### src/rtl/subbytes_sequencer.sv
// Streams a NUM_BYTES-byte AES state through one shared byte-wide S-box, one byte
// per cycle, collects the results and pulses done when the whole state is substituted.
module subbytes_sequencer #(
  parameter int NUM_BYTES = 16,
  parameter int SBOX_LAT  = 0
) (
  input  logic                   clk,
  input  logic                   rst,
  input  logic                   start,
  input  logic                   encrypt,
  input  logic [8*NUM_BYTES-1:0] state_in,
  output logic                   busy,
  output logic                   done,
  output logic [8*NUM_BYTES-1:0] state_out,
  output logic                   sbox_valid,
  output logic [7:0]             sbox_in,
  output logic                   sbox_encrypt,
  input  logic [7:0]             sbox_out,
  output logic [1:0]             dbg_state
);

  localparam int CW = $clog2(NUM_BYTES) + 1;
  localparam int IW = CW - 1;

  localparam logic [1:0] S_IDLE = 2'd0;
  localparam logic [1:0] S_RUN  = 2'd1;
  localparam logic [1:0] S_DONE = 2'd2;

  // Handshake: sbox_valid=1 means sbox_in carries a byte this cycle; the S-box has no
  // ready and must accept every byte, returning sbox_out exactly SBOX_LAT cycles later.

  logic [1:0]             st;
  logic [8*NUM_BYTES-1:0] op;
  logic                   mode;
  logic [8*NUM_BYTES-1:0] result;
  logic [8*NUM_BYTES-1:0] result_next;
  logic [CW-1:0]          issue_cnt;
  logic [CW-1:0]          cap_cnt;
  logic                   issue_ok;
  logic                   vld_d;
  logic                   cap;
  logic                   last_cap;

  assign issue_ok     = (st == S_RUN) && (issue_cnt < CW'(NUM_BYTES));
  assign sbox_valid   = issue_ok;
  assign sbox_in      = issue_ok ? op[8*issue_cnt[IW-1:0] +: 8] : 8'h00;
  assign sbox_encrypt = mode;
  assign busy         = (st == S_RUN) || (st == S_DONE);
  assign done         = (st == S_DONE);
  assign dbg_state    = st;

  // Valid delay line matching the S-box pipeline depth.
  generate
    if (SBOX_LAT == 0) begin : g_nolat
      assign vld_d = sbox_valid;
    end else begin : g_lat
      logic [SBOX_LAT-1:0] vld_sr;
      always_ff @(posedge clk) begin
        if (rst) begin
          vld_sr <= '0;
        end else begin
          vld_sr[0] <= sbox_valid;
          for (int i = 1; i < SBOX_LAT; i++) vld_sr[i] <= vld_sr[i-1];
        end
      end
      assign vld_d = vld_sr[SBOX_LAT-1];
    end
  endgenerate

  assign cap      = (st == S_RUN) && vld_d;
  assign last_cap = cap && (cap_cnt == CW'(NUM_BYTES - 1));

  always_comb begin
    result_next = result;
    if (cap) result_next[8*cap_cnt[IW-1:0] +: 8] = sbox_out;
  end

  always_ff @(posedge clk) begin
    if (rst) begin
      st        <= S_IDLE;
      op        <= '0;
      mode      <= 1'b0;
      result    <= '0;
      state_out <= '0;
      issue_cnt <= '0;
      cap_cnt   <= '0;
    end else begin
      case (st)
        S_IDLE: begin
          if (start) begin
            op        <= state_in;
            mode      <= encrypt;
            issue_cnt <= '0;
            cap_cnt   <= '0;
            st        <= S_RUN;
          end
        end
        S_RUN: begin
          if (issue_ok) issue_cnt <= issue_cnt + 1'b1;
          if (cap) begin
            result  <= result_next;
            cap_cnt <= cap_cnt + 1'b1;
          end
          if (last_cap) begin
            state_out <= result_next;
            st        <= S_DONE;
          end
        end
        S_DONE:  st <= S_IDLE;
        default: st <= S_IDLE;
      endcase
    end
  end

endmodule

### config.mk
export PLATFORM = ihp-sg13g2
export DESIGN_NAME = subbytes_sequencer
export DESIGN_NICKNAME = d
export VERILOG_FILES = /design/src/rtl/subbytes_sequencer.sv
export SDC_FILE = /design/constraint.sdc
export NUM_CORES = 1
export LEC_CHECK = 0
export ABC_CLOCK_PERIOD_IN_PS = 1210
export BUFFER_PORTS_ARGS = -buffer_cell sg13g2_buf_2
export CORE_AREA = 20 20 326 329
export DETAILED_ROUTE_END_ITERATION = 16
export DIE_AREA = 0 0 346 349
export GPL_TIMING_DRIVEN = 0
export PLACE_DENSITY = 0.55
export RECOVER_POWER = 50
export SLEW_MARGIN = 20
export SYNTH_ARGS = -nofsm -noshare
export SYNTH_HDL_FRONTEND = slang
export SYNTH_SLANG_ARGS = --single-unit
export TNS_END_PERCENT = 10
### constraint.sdc
create_clock -name clk -period 1.21 [get_ports clk]
set_input_delay 0.0605 -clock clk [delete_from_list [all_inputs] [get_ports clk]]
set_output_delay 0.0605 -clock clk [all_outputs]
set_load 0.05 [all_outputs]
==> results of run 1 <==
-- Yosys cell counts, drive strengths merged, types with 3 or more instances --
library cell | instances | area (um2)
dfrbpq | 389 | 19100
nand2b | 13 | 129
nand3 | 49 | 445
nor4 | 26 | 425
nor2b | 3 | 27.2
inv | 55 | 299
o21ai | 59 | 535
mux4 | 32 | 1220
or2 | 3 | 27.2
mux2 | 42 | 762
xnor2 | 4 | 58.1
nand4 | 12 | 131
nor3 | 7 | 78.0
a21oi | 335 | 3040
or4 | 10 | 145
nand2 | 549 | 3990
buf | 156 | 1600
nor2 | 66 | 508
-- cells in the final DEF (no fill, tap or decap), types with 6 or more instances in the layout --
| cell | synthesis | layout |
|---|---|---|
| sg13g2_nand2_1 | 548 | 514 |
| sg13g2_tiehi | 1 | 389 |
| sg13g2_dfrbpq_1 | 389 | 384 |
| sg13g2_a21oi_1 | 335 | 306 |
| sg13g2_buf_2 | 41 | 246 |
| sg13g2_buf_1 | 83 | 210 |
| sg13g2_dlygate4sd3_1 | 0 | 138 |
| sg13g2_buf_16 | 3 | 80 |
| sg13g2_buf_8 | 8 | 77 |
| sg13g2_o21ai_1 | 59 | 59 |
| sg13g2_buf_4 | 21 | 56 |
| sg13g2_inv_1 | 55 | 53 |
| sg13g2_nand3_1 | 49 | 49 |
| sg13g2_nor2_1 | 58 | 45 |
| sg13g2_mux2_1 | 42 | 37 |
| sg13g2_nand2_2 | 1 | 35 |
| sg13g2_mux4_1 | 32 | 32 |
| sg13g2_a21oi_2 | 0 | 29 |
| sg13g2_nor2_2 | 8 | 21 |
| sg13g2_nor4_2 | 13 | 20 |
| sg13g2_nand4_1 | 12 | 12 |
| sg13g2_nand2b_1 | 11 | 10 |
| sg13g2_or4_1 | 10 | 9 |
| sg13g2_nor4_1 | 13 | 6 |
-- registers in the layout, summed over array words and instances (netlist names) --
signal,cells
cap_cnt,5
result,120
sbox_encrypt,1
dbg_state,2
state_out,128
issue_cnt,5
op,128
-- layer usage --
layer   vias up  wire length (um)  global-route usage [%]
Metal5        -                 3                       0
Metal4        2              2030                   0.126
Metal3      269             39600                    15.1
Metal2     7167             47100                    23.1
Metal1     8122                 -                       -
-- worst max-delay path by stage --
stage	start	end	slack (ns)
after floorplan	dbg_state[1]$_SDFFE_PP0P_	sbox_in[1]	-0.04
after global placement	dbg_state[1]$_SDFFE_PP0P_	state_out[110]$_SDFFE_PP0P_	-0.28
after detailed placement	cap_cnt[1]$_SDFFE_PP0P_	state_out[10]$_SDFFE_PP0P_	-0.98
after CTS	dbg_state[1]$_SDFFE_PP0P_	sbox_in[0]	-0.51
after global routing	dbg_state[1]$_SDFFE_PP0P_	sbox_in[1]	-0.56
final	dbg_state[1]$_SDFFE_PP0P_	result[75]$_SDFFE_PP0P_	-0.45
-- cell families after synthesis --
| group | after synthesis | synth area share [%] |
|---|---|---|
| compound gates | 396 | 11.0 |
| mux | 74 | 6.09 |
| flops | 389 | 58.5 |
| other cells | 1 | 0.0223 |
| simple gates | 742 | 18.3 |
| xor+xnor | 4 | 0.178 |
| buf+inv | 211 | 5.85 |
-- power groups by stage --
stage	Clock (mW)	Sequential (mW)	Combinational, mW
floorplan	0	17.9	0.822
global placement	0	18.0	1.34
detailed placement	0	18.0	1.44
CTS	11.9	17.8	1.83
global route	12.4	17.8	2.14
finish	11.8	17.8	1.98
-- final cells by class --
type                    count  area, um2  area share (%)
clock buffers              66       2970            6.40
inverters                  55        303           0.652
multi-input cells        1216      12000            25.9
plain buffers             149       1880            4.05
flip-flops and latches    389      19100            41.0
repair buffers            592       7410            16.0
tie cells                 389       2820            6.08
-- worst max-delay path: cells and delay by family (launching register included) --
kind	cells	cell delay, ns
flip-flops	1	0.18
AO/OA/AOI/OAI	1	0.09
AND/OR/NAND/NOR	3	0.56
buffers and inverters	9	0.71
-- timing repair --
action | CTS | global route
gates resized for setup | 227 | 171
endpoints found under the hold margin | 149 | 0
hold buffers | 138 | 0
setup buffers | 24 | 24
setup endpoints to repair | 382 | 392
pin swaps | 48 | 63
==> impl_results.md, run 1 <==
* Outcome: finished with violations
* Violated checks: negative setup slack
* Synthesized cell area at between 30000 and 40000 um2
* Share of the core filled with cells at about half
* Peak supply drop at 37700 uV
* Die Span Y at around 350 um
* Vias after detailed routing at 15560
* Part of the total power dissipated in combinational logic at 6.3%
* Hold path cells at 3
* Critical path class: reg -> reg
* Actual transition at the worst max-transition pin at 0.425 ns
* Startpoint of the most critical register-to-register path: dbg_state[1]$_SDFFE_PP0P_
* Port-buffer cells at 280
* Cell breakdown of the critical path: nand2b_2, buf_8, buf_16, buf_16, buf_16, buf_16, buf_1, buf_16, buf_16, buf_1, nor4_2, nand2_1, a21oi_1
* Crit path max-delay cell type: sg13g2_nor4_2
* Filler cells at 5310
* TritonCTS clock tree: built
* Worst hold margin at between 0.15 and 0.2 ns
* Via count of the first global-routing pass at 16480
* Post-layout instance count excluding filler cells at ~2900
* Startpoint types: register
* Worst path required time at between 1 and 1.5 ns
* Clock network fraction of total power at 37.4%
* First drt pass iteration count at 4
* Number of synthesized register bits at 389
* Power dissipated by switching net loads at about 5.1 mW
* Synth-to-layout area growth at 42.8%
* Smallest setup slack after layout at -0.447 ns
* Final Setup Violations at 320
* Endpoint of the worst hold path: op[77]$_SDFFE_PP0P_
* TritonCTS Sinks at 389
* Die outline width at ~350 um
* HP Class: in -> reg
* Hold violation total from the final report at 0
* HPWL after detailed placement at ~69000 um
* Remaining DRCs at 0
* Sequential element share of the synthesized area at between 50% and 60%
* Post-Place Cell Area at ~39000 um2
* Tapcell Cnt at 0
* Worst reg2reg endpoint: result[75]$_SDFFE_PP0P_
* Number of primary I/O pins at about 280
* Number of nets in the layout at ~3000
* Overall die area at 121000 um2
* Arrival time worst endpoint at 1.82 ns
* Max clock buf depth at 3
* Pin count of the biggest net entering global routing at 11
* Worst max-slew margin expressed relative to the limit at between 80% and 90%
* Unrepaired setup endpoints after global routing: yes
* Worst min-delay path startpoint: rst
* Placed cells at between 2000 and 3000
* Total negative setup slack at -56.90 ns
* Insertion delay of the later-clocked pin in the worst-skew pair at between 0.2 and 0.3 ns
* Post-DRT Antenna Nets at 0
* Proportion of power drawn by flip-flops and latches at 56.3%
* P per Cell Area at 681 nW/um2
* Placement row count at 81
* Global-route wire length before repair at approximately 130000 um
* Most frequently used flop master after synthesis: sg13g2_dfrbpq_1
* Overall routing resource usage at 9.37%
* Worst setup timing slack at the placement stage at -0.984 ns
* Final critical-path share of the clock period at 137%
* Final worst clock skew at approximately 0.0063 ns
* Antenna Cells at 0
* Warnings, synthesis at 1
* Mean instance size in the synthesized netlist at about 18 um2
* Max-fanout violation count at 0
* Post-layout min period at between 1.5 and 2 ns
* Core area at 93600 um2
* Number of cells traversed by the worst register-to-register path at 13
* Post-synthesis instance total at between 1500 and 2000
* Final Instance Area at 46500 um2
* Root Driver: sg13g2_buf_16
* Average detailed-routed wire length per instance at approximately 31 um
* Initial drt markers at around 730
* Remaining global-route overflow at 0
* Standby leakage power at ~3300 nW
* Starting density of the core at 34.8%
* Initial antenna violation count at 0
* Total power at between 30 and 40 mW
* Largest fanout of any net on the critical path at 8
* Max Slew Vio Count at 0
* Switching power as a share of total power at 16.1%
* Peak clock frequency supported by timing at just over 600 MHz
* Max-capacitance violation count at 0
* Total Routed Length at roughly 89000 um
* Crit-path max cell delay at 0.33 ns
* TritonCTS buffer count at 58
* Clock slew at the register clock pins of the worst setup and hold paths at 0.03 ns
* Gp weighted congestion at ~0.57
* Internal Dissipation at around 27 mW
* Fraction of final layout cells with drive strength greater than 1 at 20.4%
* Per-cell via count in the routed design at around 5.4
* Most numerous cell on the critical path: sg13g2_buf_16
* Element type at the critical path end: register
* Number of H-tree levels at 3
* Library cells used by synthesis at 32
* Minimum setup slack among reg-to-reg paths at -0.45 ns
Note: power is estimated with default switching activity, not from simulation.
==> inputs of run 2 (changes only) <==
--- a/config.mk
+++ b/config.mk
@@ -10,6 +10,7 @@
 export CORE_AREA = 20 20 326 329
 export DETAILED_ROUTE_END_ITERATION = 16
 export DIE_AREA = 0 0 346 349
+export GPL_ROUTABILITY_DRIVEN = 0
 export GPL_TIMING_DRIVEN = 0
 export PLACE_DENSITY = 0.55
 export RECOVER_POWER = 50
==> constraint.sdc (replaced) <==
create_clock -name clk -period 1.21 [get_ports clk]
set_input_delay 0.1815 -clock clk [delete_from_list [all_inputs] [get_ports clk]]
set_output_delay 0.1815 -clock clk [all_outputs]
set_load 0.05 [all_outputs]
==> impl_results.md, run 2 (synthesis results as in run 1) <==
* Outcome: finished with violations (unchanged)
* Violated checks: negative setup slack (unchanged)
* Final Setup Violations at 343 (was 320)
* Standby leakage power at 3370 nW (was 3280 nW)
* Initial drt markers at 627 (was 731)
* Placement row count at 81 (unchanged)
* Pin count of the biggest net entering global routing at 11 (unchanged)
* Busiest metal layer after global routing: Metal2 (unchanged)
* Die Span Y at 349 um (unchanged)
* Cell breakdown of the critical path: nand2b_2, buf_16, buf_16, buf_16, buf_16, nor3_2, buf_8, nand3_1, nand4_1, buf_4 (was nand2b_2, buf_8, buf_16, buf_16, buf_16, buf_16, buf_1, buf_16, buf_16, buf_1, nor4_2, nand2_1, a21oi_1)
* Critical path class: reg -> out (was reg -> reg)
* Core area at 93600 um2 (unchanged)
* Final worst clock skew at 0.00562 ns (was 0.00629 ns)
* Actual transition at the worst max-transition pin at 0.423 ns (was 0.425 ns)
* Startpoint types: register (unchanged)
* Most common cell after layout, fill and taps aside: sg13g2_nand2_1 (unchanged)
* First drt pass iteration count at 5 (was 4)
* Overall routing resource usage at 9.24% (was 9.37%)
* Initial antenna violation count at 0 (unchanged)
* Final critical-path share of the clock period at 148% (was 137%)
* Via count of the first global-routing pass at 15859 (was 16480)
* Crit-path max cell delay at 0.18 ns (was 0.33 ns)
* Proportion of power drawn by flip-flops and latches at 56.9% (was 56.3%)
* Global-route wire length before repair at 125000 um (was 128000 um)
* Average detailed-routed wire length per instance at 32.2 um (was 31.1 um)
* Overall die area at 121000 um2 (unchanged)
* Worst hold margin at 0.0618 ns (was 0.182 ns)
* Die outline width at 346 um (unchanged)
* Metal2 Usage GRT at 22.3% (was 23.1%)
* Hold violation total from the final report at 0 (unchanged)
* Post-layout instance count excluding filler cells at 2711 (was 2856)
* Peak clock frequency supported by timing at 560 MHz (was 604 MHz)
* Starting density of the core at 34.8% (unchanged)
* Number of H-tree levels at 3 (unchanged)
* Tapcell Cnt at 0 (unchanged)
* Max-capacitance violation count at 0 (unchanged)
* HPWL after detailed placement at 69500 um (was 69000 um)
* Worst max-slew margin expressed relative to the limit at 83.1% (about the same)
* Element type at the critical path end: output pin (was register)
* Smallest setup slack after layout at -0.577 ns (was -0.447 ns)
* Part of the total power dissipated in combinational logic at 5.2% (was 6.3%)
* HP Class: in -> reg (unchanged)
* Unrepaired setup endpoints after global routing: yes (unchanged)
* Antenna Cells at 0 (unchanged)
* Number of nets in the layout at 2845 (was 2990)
* Number of primary I/O pins at 282 (unchanged)
* Max-fanout violation count at 0 (unchanged)
* Max Slew Vio Count at 0 (unchanged)
* Post-DRT Antenna Nets at 0 (unchanged)
* Count of buffer and inverter cells on the critical path at 6 (was 9)
* Per-cell via count in the routed design at 5.51 (was 5.45)
* Fraction of final layout cells with drive strength greater than 1 at 19.6% (was 20.4%)
* Most numerous cell on the critical path: sg13g2_buf_16 (unchanged)
* Internal Dissipation at 26.3 mW (was 26.5 mW)
* Arrival time worst endpoint at 1.61 ns (was 1.82 ns)
* P per Cell Area at 714 nW/um2 (was 681 nW/um2)
* Fraction of Metal3 tracks used by global routing at 15.2% (was 15.1%)
* Family with the most delay on the worst path: buffers and inverters (unchanged)
* TritonCTS Sinks at 389 (unchanged)
* Switching power as a share of total power at 16.1% (about the same)
* Remaining global-route overflow at 0 (unchanged)
* Crit path max-delay cell type: sg13g2_dfrbpq_2 (was sg13g2_nor4_2)
* Post-layout min period at 1.79 ns (was 1.66 ns)
* Clock network fraction of total power at 37.9% (was 37.4%)
* Commonest cells after routing, fill and taps aside: sg13g2_nand2_1, sg13g2_tiehi, sg13g2_dfrbpq_1 (unchanged)
* TritonCTS clock tree: built (unchanged)
* Port-buffer cells at 280 (unchanged)
* Clock slew at the register clock pins of the worst setup and hold paths at 0.03 ns (about the same)
* Placed cells at 2610 (unchanged)
* CTS hold repair buffers at 0 (was 138)
* TritonCTS buffer count at 58 (unchanged)
* Largest registers ranked by flip-flop count: op x128, state_out x128, result x120 (unchanged)
* Largest fanout of any net on the critical path at 8 (unchanged)
* Root Driver: sg13g2_buf_16 (unchanged)
* Synth-to-layout area growth at 34.8% (was 42.8%)
* Total Routed Length at 87200 um (was 88700 um)
* Remaining DRCs at 0 (unchanged)
* Vias after detailed routing at 14944 (was 15560)
* Max clock buf depth at 3 (unchanged)
* Metal4 Usage GRT at 0.225% (was 0.126%)
* Peak supply drop at 22400 uV (was 37700 uV)
* Insertion delay of the later-clocked pin in the worst-skew pair at 0.29 ns (about the same)
* Worst path required time at 1.03 ns (was 1.37 ns)
* Power dissipated by switching net loads at 5.05 mW (was 5.09 mW)
run 2: cell type report:
class	instances	area (um2)
inverters	55	301
clock buffers	66	2970
multi-input cells	1216	11800
flip-flops and latches	389	19100
tie cells	389	2820
repair buffers	449	5000
fillers	5539	49700
plain buffers	147	1920
run 2: per-layer routing:
metal   wire (um)  share of wire [%]
Metal4       2160                2.5
Metal3      39400                 45
Metal5          0                  0
Metal2      45600                 52
run 2: power groups by stage:
stage	clock network, mW	logic (mW)	registers, mW
final	11.9	1.63	17.8
after global routing	12.5	1.78	17.8
after CTS	12.0	1.52	17.8
after detailed placement	0	1.44	18.0
after global placement	0	1.34	18.0
after floorplan	0	0.822	17.9
run 2: worst register-to-register path, delay by kind of cell, from the launching register on:
kind                   cells  stage delay, ns
buffers and inverters     11            0.84
DFF                        1            0.18
and+or+nand+nor            3            0.45
AOI/OAI and AO/OA          1            0.12
run 2: path summary, 6_finish.rpt:
kind / startpoint / endpoint / slack (ns) / cells after the start
min reg2reg: state_out[82]$_SDFFE_PP0P_ / state_out[82]$_SDFFE_PP0P_ / 0.29 / 2
max reg2reg: dbg_state[1]$_SDFFE_PP0P_ / issue_cnt[4]$_SDFFE_PP0P_ / -0.53 / 15
min: state_in[121] / op[121]$_SDFFE_PP0P_ / 0.06 / 3
max: dbg_state[1]$_SDFFE_PP0P_ / sbox_in[2] / -0.58 / 10
run 2: per-stage QoR:
stage,area [um2],util [%],power [mW],setup TNS (ns),worst slack [ns]
3_5_place_dp,38900,41.5,19.4,-193.55,-1.02
6_report,43900,46.9,31.3,-58.64,-0.577
4_1_cts,42700,45.6,31.3,-85.84,-0.628
5_1_grt,43900,46.9,32.1,-92.84,-0.704
2_1_floorplan,35400,-,18.8,-1.31,-0.161
3_3_place_gp,38000,40.5,19.3,-51.10,-0.362
run 2: timing repair:
item / 4_1_cts / 5_1_grt
endpoints found under the setup margin: 378 / 391
pin swaps: 19 / 78
resized for setup: 140 / 195
setup buffers: 24 / 23
==> inputs of run 3 (changes only) <==
--- a/config.mk
+++ b/config.mk
@@ -12,7 +12,7 @@
 export DIE_AREA = 0 0 346 349
 export GPL_ROUTABILITY_DRIVEN = 0
 export GPL_TIMING_DRIVEN = 0
-export PLACE_DENSITY = 0.55
+export PLACE_DENSITY = 0.57
 export RECOVER_POWER = 50
 export SLEW_MARGIN = 20
 export SYNTH_ARGS = -nofsm -noshare
==> impl_results.md, run 3 (synthesis results as in run 1) <==
* HP Class: in -> reg (unchanged)
* Filler cells at 5527 (was 5539)
* Smallest setup slack after layout at -0.578 ns (was -0.577 ns)
* CTS hold repair buffers at 0 (unchanged)
* Worst hold margin at 0.0605 ns (was 0.0618 ns)
* Hold violation total from the final report at 0 (unchanged)
* Proportion of power drawn by flip-flops and latches at 56.9% (about the same)
* Max-capacitance violation count at 0 (unchanged)
* P per Cell Area at 709 nW/um2 (was 714 nW/um2)
* Total Routed Length at 85900 um (was 87200 um)
* Largest registers ranked by flip-flop count: op x128, state_out x128, result x120 (unchanged)
* Clock network fraction of total power at 37.9% (about the same)
* Number of primary I/O pins at 282 (unchanged)
* Most common cell after layout, fill and taps aside: sg13g2_nand2_1 (unchanged)
* Via count of the first global-routing pass at 15859 (unchanged)
* Max clock buf depth at 3 (unchanged)
* Startpoint types: register (unchanged)
* Worst min-delay path startpoint: state_in[120] (was state_in[121])
* TritonCTS clock tree: built (unchanged)
* Overall routing resource usage at 9.11% (was 9.24%)
* Standby leakage power at 3360 nW (was 3370 nW)
* Busiest metal layer after global routing: Metal2 (unchanged)
* Initial antenna violation count at 0 (unchanged)
* Critical path class: reg -> out (unchanged)
* Die outline width at 346 um (unchanged)
* Arrival time worst endpoint at 1.61 ns (about the same)
* Post-DRT Antenna Nets at 0 (unchanged)
* Violated checks: negative setup slack (unchanged)
* Switching power as a share of total power at 16.1% (about the same)
* Tapcell Cnt at 0 (unchanged)
* TritonCTS Sinks at 389 (unchanged)
* Cell breakdown of the critical path: nand2b_2, buf_8, buf_16, buf_16, buf_16, buf_16, nor3_2, buf_8, nand3_1, nand4_1, buf_4 (was nand2b_2, buf_16, buf_16, buf_16, buf_16, nor3_2, buf_8, nand3_1, nand4_1, buf_4)
* Remaining DRCs at 0 (unchanged)
* Metal2 Usage GRT at 22.1% (was 22.3%)
* Worst max-slew margin expressed relative to the limit at 82.6% (was 83.1%)
* Insertion delay of the later-clocked pin in the worst-skew pair at 0.29 ns (about the same)
* Metal4 Usage GRT at 0.0316% (was 0.225%)
* Power dissipated by switching net loads at 5.05 mW (about the same)
* Fraction of final layout cells with drive strength greater than 1 at 20.2% (was 19.6%)
* HPWL after detailed placement at 68300 um (was 69500 um)
* Placement row count at 81 (unchanged)
* Unrepaired setup endpoints after global routing: yes (unchanged)
* Core area at 93600 um2 (unchanged)
* First drt pass iteration count at 5 (unchanged)
* Peak clock frequency supported by timing at 559 MHz (was 560 MHz)
* Most numerous cell on the critical path: sg13g2_buf_16 (unchanged)
* Worst path required time at 1.03 ns (about the same)
* Average detailed-routed wire length per instance at 31.6 um (was 32.2 um)
* Clock slew at the register clock pins of the worst setup and hold paths at 0.03 ns (about the same)
* Number of cells traversed by the worst register-to-register path at 15 (unchanged)
* Commonest cells after routing, fill and taps aside: sg13g2_nand2_1, sg13g2_tiehi, sg13g2_dfrbpq_1 (unchanged)
* Pin count of the biggest net entering global routing at 11 (unchanged)
* Actual transition at the worst max-transition pin at 0.437 ns (was 0.423 ns)
* Final critical-path share of the clock period at 148% (about the same)
* Crit path max-delay cell type: sg13g2_dfrbpq_2 (unchanged)
* Number of H-tree levels at 3 (unchanged)
* Per-cell via count in the routed design at 5.50 (was 5.51)
* Overall die area at 121000 um2 (unchanged)
* TritonCTS buffer count at 58 (unchanged)
* Internal Dissipation at 26.3 mW (about the same)
* Final worst clock skew at 0.00659 ns (was 0.00562 ns)
* Starting density of the core at 34.8% (unchanged)
* Peak supply drop at 32300 uV (was 22400 uV)
* Global-route wire length before repair at 124000 um (was 125000 um)
* Worst setup timing slack at the placement stage at -1.04 ns (was -1.02 ns)
* Root Driver: sg13g2_buf_16 (unchanged)
* Largest fanout of any net on the critical path at 8 (unchanged)
* Startpoint of the most critical register-to-register path: dbg_state[1]$_SDFFE_PP0P_ (unchanged)
* Minimum setup slack among reg-to-reg paths at -0.40 ns (was -0.53 ns)
* Max Slew Vio Count at 0 (unchanged)
* Worst reg2reg endpoint: state_out[111]$_SDFFE_PP0P_ (was issue_cnt[4]$_SDFFE_PP0P_)
* Vias after detailed routing at 14940 (was 14944)
* Outcome: finished with violations (unchanged)
* Antenna Cells at 0 (unchanged)
* Port-buffer cells at 280 (unchanged)
* Final Setup Violations at 319 (was 343)
* Part of the total power dissipated in combinational logic at 5.2% (about the same)
* Number of nets in the layout at 2850 (was 2845)
* Remaining global-route overflow at 0 (unchanged)
* Die Span Y at 349 um (unchanged)
* Element type at the critical path end: output pin (unchanged)
* Synth-to-layout area growth at 35.7% (was 34.8%)
* Initial drt markers at 730 (was 627)
* Crit-path max cell delay at 0.18 ns (about the same)
* Endpoint of the worst hold path: op[120]$_SDFFE_PP0P_ (was op[121]$_SDFFE_PP0P_)
* Hold path cells at 3 (unchanged)
* Fraction of Metal3 tracks used by global routing at 15.0% (was 15.2%)
* Max-fanout violation count at 0 (unchanged)
* Post-layout min period at 1.79 ns (about the same)
run 3: cell types whose count changed in the layout (fill, tap and decap cells not counted), sizes merged:
cell,before,now
buf,662,667
run 3: critical path, delay by kind of cell, from the launching register on:
family / cells / cell delay, ns
simple gates: 4 / 0.47
flops: 1 / 0.18
buf+inv: 7 / 0.65
run 3: cell type report:
cell class	instances	area (um2)	area share [%]
plain buffers	147	1910	4.32
clock buffers	66	2970	6.73
inverters	55	303	0.686
repair buffers	454	5240	11.9
flip-flops and latches	389	19100	43.2
tie cells	389	2820	6.39
multi-input cells	1216	11900	26.9
run 3: how the worst max path moves through the flow:
stage                                   start  depth (start not counted)  slack, ns          to
floorplan           dbg_state[1]$_SDFFE_PP0P_                          7      -0.16  sbox_in[5]
global placement    issue_cnt[0]$_SDFFE_PP0P_                          6      -0.37  sbox_in[2]
detailed placement  issue_cnt[0]$_SDFFE_PP0P_                          8      -1.04  sbox_in[7]
CTS                 dbg_state[1]$_SDFFE_PP0P_                         11      -0.64  sbox_in[1]
global route        dbg_state[1]$_SDFFE_PP0P_                         11      -0.70  sbox_in[1]
finish              dbg_state[1]$_SDFFE_PP0P_                         11      -0.58  sbox_in[1]
run 3: power groups by stage:
stage	logic (mW)	registers, mW	clock network [mW]
after floorplan	0.822	17.9	0
after global placement	1.34	18.0	0
after detailed placement	1.43	18.0	0
after CTS	1.58	17.8	12.0
after global routing	1.78	17.8	12.4
final	1.63	17.8	11.9
run 3: per-layer routing:
metal	up-vias	part of all wire [%]	wire, um
Metal1	7834	-	-
Metal2	6879	52	44700
Metal3	227	46	39500
Metal4	0	2.0	1680
Metal5	-	0	0
run 3: repair_timing:
item	CTS	global route
setup buffers	15	33
setup endpoints to repair	377	384
gates resized for setup	160	198
pin swaps	16	71
run 3: through the flow:
stage | area, um2 | util, % | total power [mW] | std cells | TNS [ns]
floorplan | 35400 | - | 18.8 | 2205 | -1.31
global route | 44200 | 47.2 | 32.1 | 2716 | -92.81
global placement | 38000 | 40.5 | 19.3 | 2485 | -46.63
CTS | 42800 | 45.7 | 31.4 | 2689 | -81.89
finish | 44200 | 47.2 | 31.3 | 2716 | -63.77
detailed placement | 38900 | 41.5 | 19.4 | 2611 | -194.21
